File: src/rtl/fir_sample_feeder.sv
// fir_sample_feeder: host-loaded sample buffer streamed to an FIR on request,
// with a show-ahead result FIFO capturing the FIR outputs.
module fir_sample_feeder #(
    parameter int unsigned SDEPTH = 16,
    parameter int unsigned RDEPTH = 16
) (
    input  logic                      clk,
    input  logic                      rst,
    input  logic                      wr_en,
    input  logic [31:0]               wr_data,
    input  logic                      start,
    input  logic                      clear,
    input  logic                      next,
    input  logic                      fir_ready,
    input  logic [31:0]               fir_out,
    output logic [31:0]               sample,
    output logic                      stop,
    input  logic                      rd_en,
    output logic [31:0]               rd_data,
    output logic [$clog2(RDEPTH):0]   res_count,
    output logic                      busy,
    output logic                      done,
    output logic                      overflow
);

    localparam int unsigned SIDX_W = $clog2(SDEPTH);
    localparam int unsigned SCNT_W = SIDX_W + 1;
    localparam int unsigned RPTR_W = $clog2(RDEPTH);
    localparam int unsigned RCNT_W = RPTR_W + 1;

    typedef enum logic [1:0] {
        StIdle,
        StStream,
        StDrain,
        StDone
    } state_e;

    state_e              state_q;
    logic [SCNT_W-1:0]   scount_q;
    logic [SIDX_W-1:0]   idx_q;
    logic                stop_q;
    logic                busy_q;
    logic                done_q;

    logic                next_q;
    logic                rdy_q;

    logic [31:0]         sbuf [SDEPTH];
    logic [31:0]         rmem [RDEPTH];
    logic [RPTR_W-1:0]   wptr_q;
    logic [RPTR_W-1:0]   rptr_q;
    logic [RCNT_W-1:0]   rcount_q;
    logic                overflow_q;

    logic                next_edge;
    logic                rdy_edge;
    logic                active;
    logic                fifo_full;
    logic                fifo_empty;
    logic                push;
    logic                pop;
    logic                drop;
    logic                sbuf_we;
    logic                idx_last;

    // Edge detection and FIFO / buffer handshake decode
    always_comb begin
        next_edge  = next & ~next_q;
        rdy_edge   = fir_ready & ~rdy_q;
        active     = (state_q == StStream) || (state_q == StDrain);
        fifo_full  = (rcount_q == RCNT_W'(RDEPTH));
        fifo_empty = (rcount_q == '0);
        pop        = rd_en & ~fifo_empty;
        // A pop in the same cycle frees a slot, so a push at full still lands.
        push       = rdy_edge & active & (~fifo_full | pop);
        drop       = rdy_edge & active & fifo_full & ~pop;
        sbuf_we    = (state_q == StIdle) & wr_en & (scount_q < SCNT_W'(SDEPTH));
        idx_last   = ({1'b0, idx_q} == (scount_q - SCNT_W'(1)));
    end

    // Output drive: sample and FIFO head are combinational reads
    always_comb begin
        sample    = active ? sbuf[idx_q] : '0;
        rd_data   = fifo_empty ? '0 : rmem[rptr_q];
        res_count = rcount_q;
        stop      = stop_q;
        busy      = busy_q;
        done      = done_q;
        overflow  = overflow_q;
    end

    // One-cycle delayed copies of the FIR strobes for edge detection
    always_ff @(posedge clk) begin
        if (rst) begin
            next_q <= 1'b0;
            rdy_q  <= 1'b0;
        end else begin
            next_q <= next;
            rdy_q  <= fir_ready;
        end
    end

    // Sample buffer storage (no reset needed, scount gates validity)
    always_ff @(posedge clk) begin
        if (!rst && sbuf_we) begin
            sbuf[scount_q[SIDX_W-1:0]] <= wr_data;
        end
    end

    // Result FIFO storage
    always_ff @(posedge clk) begin
        if (!rst && push) begin
            rmem[wptr_q] <= fir_out;
        end
    end

    // Result FIFO pointers, occupancy and sticky overflow
    always_ff @(posedge clk) begin
        if (rst) begin
            wptr_q     <= '0;
            rptr_q     <= '0;
            rcount_q   <= '0;
            overflow_q <= 1'b0;
        end else begin
            if (push) begin
                wptr_q <= wptr_q + RPTR_W'(1);
            end
            if (pop) begin
                rptr_q <= rptr_q + RPTR_W'(1);
            end
            case ({push, pop})
                2'b10:   rcount_q <= rcount_q + RCNT_W'(1);
                2'b01:   rcount_q <= rcount_q - RCNT_W'(1);
                default: rcount_q <= rcount_q;
            endcase
            if (drop) begin
                overflow_q <= 1'b1;
            end
        end
    end

    // Control FSM with registered status outputs
    always_ff @(posedge clk) begin
        if (rst) begin
            state_q  <= StIdle;
            scount_q <= '0;
            idx_q    <= '0;
            stop_q   <= 1'b0;
            busy_q   <= 1'b0;
            done_q   <= 1'b0;
        end else begin
            unique case (state_q)
                StIdle: begin
                    if (sbuf_we) begin
                        scount_q <= scount_q + SCNT_W'(1);
                    end
                    if (start && (scount_q != '0)) begin
                        idx_q   <= '0;
                        state_q <= StStream;
                        busy_q  <= 1'b1;
                    end
                end
                StStream: begin
                    if (next_edge) begin
                        if (idx_last) begin
                            state_q <= StDrain;
                            stop_q  <= 1'b1;
                        end else begin
                            idx_q <= idx_q + SIDX_W'(1);
                        end
                    end
                end
                StDrain: begin
                    if (rdy_edge) begin
                        state_q <= StDone;
                        busy_q  <= 1'b0;
                        done_q  <= 1'b1;
                    end
                end
                StDone: begin
                    if (clear) begin
                        state_q  <= StIdle;
                        scount_q <= '0;
                        idx_q    <= '0;
                        stop_q   <= 1'b0;
                        done_q   <= 1'b0;
                    end
                end
                default: begin
                    state_q <= StIdle;
                    stop_q  <= 1'b0;
                    busy_q  <= 1'b0;
                    done_q  <= 1'b0;
                end
            endcase
        end
    end

endmodule

File: config.mk
export PLATFORM = ihp-sg13g2
export DESIGN_NAME = fir_sample_feeder
export DESIGN_NICKNAME = d
export VERILOG_FILES = /design/src/rtl/fir_sample_feeder.sv
export SDC_FILE = /design/constraint.sdc
export NUM_CORES = 1
export LEC_CHECK = 0
export ABC_AREA = 1
export BUFFER_PORTS_ARGS = -buffer_cell sg13g2_buf_2
export CAP_MARGIN = 10
export CORE_UTILIZATION = 45
export DETAILED_ROUTE_END_ITERATION = 16
export HOLD_SLACK_MARGIN = 0.05
export PLACE_DENSITY = 0.6
export SLEW_MARGIN = 5
export SYNTH_ARGS = -nofsm -noshare
export SYNTH_HDL_FRONTEND = slang
export SYNTH_SLANG_ARGS = --single-unit
File: constraint.sdc
create_clock -name clk -period 1.9 [get_ports clk]
set_input_delay 0.095 -clock clk [delete_from_list [all_inputs] [get_ports clk]]
set_output_delay 0.095 -clock clk [all_outputs]
set_load 0.005 [all_outputs]
## Word level (Yosys, flattened, before mapping)

Memory sizes are Yosys's and may differ from the RTL's. A register that Yosys moved wholly into a read port is not among the register bits.
Index checks and enable logic that the tools add are counted.

| word-level totals | value |
|---|---|
| bits in writable memories | 1024 |
| output and inout bits | 73 |
| logic and storage cells | 105 |
| memories kept | 2 |
| register bits after elaboration | 30 |

| cells by class | value |
|---|---|
| multiplexer cells | 34 |
| add/subtract/negate cells | 7 |
| equality and inequality tests | 14 |
| magnitude comparators | 1 |
| reduce and logical (&&, ||, !) cells | 20 |
| bitwise gates (word level) | 15 |

Memories:

| name | depth | width | rd ports | clocked after memory_dff | wr ports | RTL line | text |
|---|---|---|---|---|---|---|---|
| rmem | 16 | 32 | 1 | 1 | 1 | 49 | `logic [31:0] rmem [RDEPTH];` |
| sbuf | 16 | 32 | 1 | 1 | 1 | 48 | `logic [31:0] sbuf [SDEPTH];` |

Operators with widths:

| operator | count |
|---|---|
| $mux 32 | 2 |
| $mux 4 | 8 |
| $pmux 5 s2 | 2 |
| $add 4x1->4 const B | 3 |
| $ne 2x2->1 const B | 6 |
| $pmux 4 s3 | 1 |
| $add 5x1->5 const B | 2 |
| $mux 1 | 10 |
| $mux 2 | 5 |
| $mux 5 | 2 |
| $reduce_and 5->1 | 2 |
| $reduce_bool 2->1 | 5 |
| $sub 5x1->5 const B | 2 |
| $and 1x1->1 | 9 |
| $reduce_and 3->1 | 3 |
| $pmux 2 s4 | 1 |
| $eq 2x2->1 const B | 3 |
| $pmux 1 s2 | 3 |
| $eq 4x5->1 | 1 |
| $eq 5x5->1 const B | 1 |
| $logic_not 5->1 | 1 |
| $lt 5x5->1 const B | 1 |
| $not 1->1 | 5 |
| $reduce_bool 5->1 | 1 |
| other kinds (9) | 12 |

## Depth between registers and ports, before layout

| logic depth | value |
|---|---|
| word-level depth | 8 |
| mapped depth | 14 |
| mapped depth without buffers | 12 |

## Least setup slack after synthesis

No wires, ideal clock.

| timing | value |
|---|---|
| path type | register to register |
| from | reg state_q[0] |
| to | mem rmem[11][10] |
| buffers on the path | 3 |
| setup slack | 632 ps |
| library setup time | 128 ps |
| required time | 1772 ps |
| cell stages (with the launch flop) | 13 |
| arrival | 1139 ps |
| path through | dfrbpq_1 > buf_8 > xor2_1 > nand2_2 > nor2_2 > nand2_2 > nor2_2 > inv_2 > nor2_2 > nand2_1 > buf_4 > buf_8 > o21ai_1 |

| on the way | value |
|---|---|
| longest elaborated chain between the ends | 7 |
| elaborated cells on any way between the ends | 8 |

RTL lines:

| element | RTL line | text |
|---|---|---|
| start: declaration | 38 | `state_e state_q;` |
| start signal: assignment | 145 | `state_q <= StIdle;` |
| start signal: assignment | 159 | `state_q <= StStream;` |
| start signal: assignment | 166 | `state_q <= StDrain;` |
| $eq 2x1->1 / $eq 2x2->1 (equally long branches) | 70 | `active = (state_q == StStream) \|\| (state_q == StDrain);` |
| $logic_or 1x1->1 (*) | 70 |  |
| $and 1x1->1 (*) (2 in series) | 75 | `push = rdy_edge & active & (~fifo_full \| pop);` |
| $logic_and 1x1->1 (*) | 112 | `if (!rst && push) begin` |
| $mux 1 (*) | 112 |  |
| $mux 1 (implied by the code) (*) | 113 | `rmem[wptr_q] <= fir_out;` |
| end: declaration | 49 |  |

Mark *: on every way between the ends. The rest lies on a longest branch, timed or not.

## Final worst setup path

| timing | value |
|---|---|
| from | reg state_q[0] |
| to | mem rmem[10][10] |

Same word-level chain as after synthesis.

==> metrics.yaml <==
outcome: "finished with violations"
violations: "fanout limit"
switching_share_pct: 21.17
num_vias: 43860
setup_slack_ns: 0.1130
synth_top_cell_by_area: "dfrbpq_1"
nets: 7804
fp.dieH_um: 491.3
critPathArrivalTime_ns: 2.06
p_clk_share_pct: 32.7
clk_pin_slew_ns: 0.02
drtPass1Iterations: 5
grt_use_total_pct: 10.89
grt_max_degree: 17
synth_seq_cells: 1062
slew-limit-headroom_pct: 85.72
dp_slack_ns: 0.06408
synth_cells: 5870
num-fill-cells: 11300
worstPathRequired_ns: 2.17
wl_per_cell_um: 26.97
hold_viol: 0
combPwrFrac_pct: 15.8
grtUsagemetal4_pct: 0.1761
worst_path_most_repeated_cell: "nand2_2"
critPathMaxStageDelay_ns: 0.25
tightest_slew_ns: 0.3581
syn_area_um2: 93700
core_um2: 206800
p_seq_share_pct: 51.4
fmax_mhz: 559.6
htree_levels: 5
yosysMostFrequentCell: "o21ai_1"
synth_cell_types: 28
hp-class: "primary input to register"
fin_worst_skew_ns: 0.01870
p_per_area_nw_per_um2: 558.2
io_buffers: 144
numCtsBuffers: 182
ir_drop_v: 0.06186
cp_slowest_cell: "dfrbpq_1"
grt_pass1_wl_mm: 313.9
diodes: 0
final_util_pct: 56.58
insertion_delay_ns: 0.42
die_width_um: 491.3
std_cell_rows: 120
leakagePower_nw: 6309
slew_viol_final: 0
drc: 0
layout.cells.non_filler: 7736
place.gp.congestion: 0.4719
p_int_w: 0.05150
finalCritPeriodShare_pct: 94.05
grt_pass1_vias: 44230
antenna_found_initial: 3
ios: 145
dp_cells: 7451
cp-end-kind: "register"
grt_util_metal3_pct: 17.83
yosysTopAreaCellShare_pct: 55.53
drt-total-wl_mm: 208.6
cts_tree: "built"
dieArea_um2: 241400
p_sw_w: 0.01383
metal2_usage_pct: 26.26
numClockSinks: 1062
grt_busiest_layer: "Metal2"
final.min_clock_period_ns: 1.787
yosysWarnings: 1
overflow: 0
first_iter_violations: 2085
finalSetupViolCount: 0
crit_path_start_kind: "register"
synth_area_leaders: "dfrbpq_1, o21ai_1, nand2_1"
grt_setup_unrepaired: "yes"
crit_fanout: 8
drv_cap: 0
synth_top_cells_by_count: "o21ai_1, nand2_1, dfrbpq_1"
taps: 0
synth.avg_cell_area_um2: 15.96
clock-root-buffer: "buf_16"
drive_gt1_share_pct: 10.54
seq_area_frac_synth_pct: 55.53
viasPerCell: 5.670
drv_fanout: 1
ant_nets: 0
cts_buffer_depth: 4
start_util_pct: 45.30
dp_hpwl_mm: 157.1
critPathKind: "register to register"
area_growth_pct: 24.91
path_cells: "xor2_1 > nand2_2 > nor2_2 > nand2_2 > nor3_2 > nand2_1 > buf_2 > buf_1 > o21ai_1"
ys_dominant_reg_cell: "dfrbpq_1"
finalPower_w: 0.06533
==> sequential cells by signal, summed over array words and instances, names as in the netlist, named ones only <==
| name | count |
|---|---|
| rmem | 512 |
| res_count | 5 |
| state_q | 2 |
| next_q | 1 |
| rdy_q | 1 |
| wptr_q | 4 |
| overflow | 1 |
| sbuf | 512 |
| busy | 1 |
| done | 1 |
| stop | 1 |
| scount_q | 5 |
| rptr_q | 4 |
| idx_q | 4 |
==> stage by stage <==
step	instance area (um^2)	hold slack, ns	TNS, ns
floorplan	101400	0.1851	0
global placement	104800	0.2719	0
detailed placement	104800	0.2734	0
CTS	115600	0.06849	-0.3329
global route	117000	0.09556	-0.3631
finish	117000	0.1509	0
==> critical path: cells and delay by family (launching register included) <==
kind	cells	cell delay [ns]
and+or+nand+nor	5	0.73
buffers and inverters	2	0.37
DFF	1	0.25
xor gates and xnor gates	1	0.17
AOI/OAI and AO/OA	1	0.12
==> final timing paths <==
| path | startpoint | endpoint | slack (ns) | cells past startpoint |
|---|---|---|---|---|
| max reg2reg | state_q[0] | rmem[10][10] | 0.11 | 9 |
| max | state_q[0] | rmem[10][10] | 0.11 | 9 |
| min reg2reg | sbuf[8][26] | sbuf[8][26] | 0.28 | 2 |
| min | rst | rptr_q[3] | 0.15 | 4 |
==> kinds of logic (layout without fill, tap and decap cells) <==
group / count (synthesis) / after routing / share of synthesized area (%)
AND/OR/NAND/NOR: 2056 / 2056 / 17.76
AO/OA/AOI/OAI: 1851 / 1851 / 18.36
flip-flops: 1062 / 1062 / 55.53
buffers and inverters: 889 / 1694 / 8.178
XOR/XNOR: 11 / 11 / 0.1704
other: 1 / 1062 / 0.007746
==> area by class of cell <==
type	count	area (um^2)	area share, %
Clock buffer	187	8482	7.247
Inverter	353	1950	1.667
Tie cell	1062	7708	6.586
Clock inverter	1	7.258	0.006201
Sequential cell	1062	52040	44.46
Multi-Input combinational cell	3918	34290	29.30
Timing Repair Buffer	1153	12560	10.73
==> repair_timing <==
item                       4_1_cts  5_1_grt
hold endpoints to repair       423        0
hold buffers                    70        0
setup endpoints to repair       64      175
setup buffers                    5       24
pin swaps                       31       80
resized for setup              259      206
==> cell usage in the layout, fill, tap and decap left out <==
| cell | count |
|---|---|
| inv_1 | 345 |
| tiehi | 1062 |
| xnor2_1 | 8 |
| dfrbpq_1 | 1057 |
| a21o_1 | 88 |
| nand2_1 | 1075 |
| nand2b_1 | 393 |
| and2_1 | 19 |
| buf_8 | 95 |
| o21ai_1 | 1317 |
| a22oi_1 | 1 |
| nor3_1 | 12 |
| nor2_2 | 8 |
| nand2_2 | 9 |
| nand4_1 | 1 |
| buf_2 | 315 |
| nand3_1 | 465 |
| buf_1 | 543 |
| dfrbpq_2 | 5 |
| nor3_2 | 3 |
| dlygate4sd3_1 | 70 |
| a21oi_1 | 379 |
| buf_16 | 203 |
| a21oi_2 | 50 |
| xor2_1 | 3 |
| a221oi_1 | 16 |
| nor2_1 | 60 |
| nor2b_2 | 3 |
| buf_4 | 114 |
| nor2b_1 | 7 |
| and2_2 | 1 |
| inv_2 | 5 |
| inv_4 | 4 |
==> routing by layer <==
layer	routed length [um]	up-vias
Metal3	92630	782
Metal2	110400	20030
Metal5	68	-
Metal4	5528	7
Metal1	-	23040
==> power by group through the flow <==
stage          sequential [W]  combinational (W)  clock [W]
6_report               0.0336             0.0103     0.0214
2_1_floorplan          0.0335            0.00561          0
5_1_grt                0.0337             0.0115     0.0224
4_1_cts                0.0336             0.0100     0.0215
3_5_place_dp           0.0338            0.00939          0
3_3_place_gp           0.0338            0.00929          0
No activity file was read; power rests on OpenSTA's default activity.
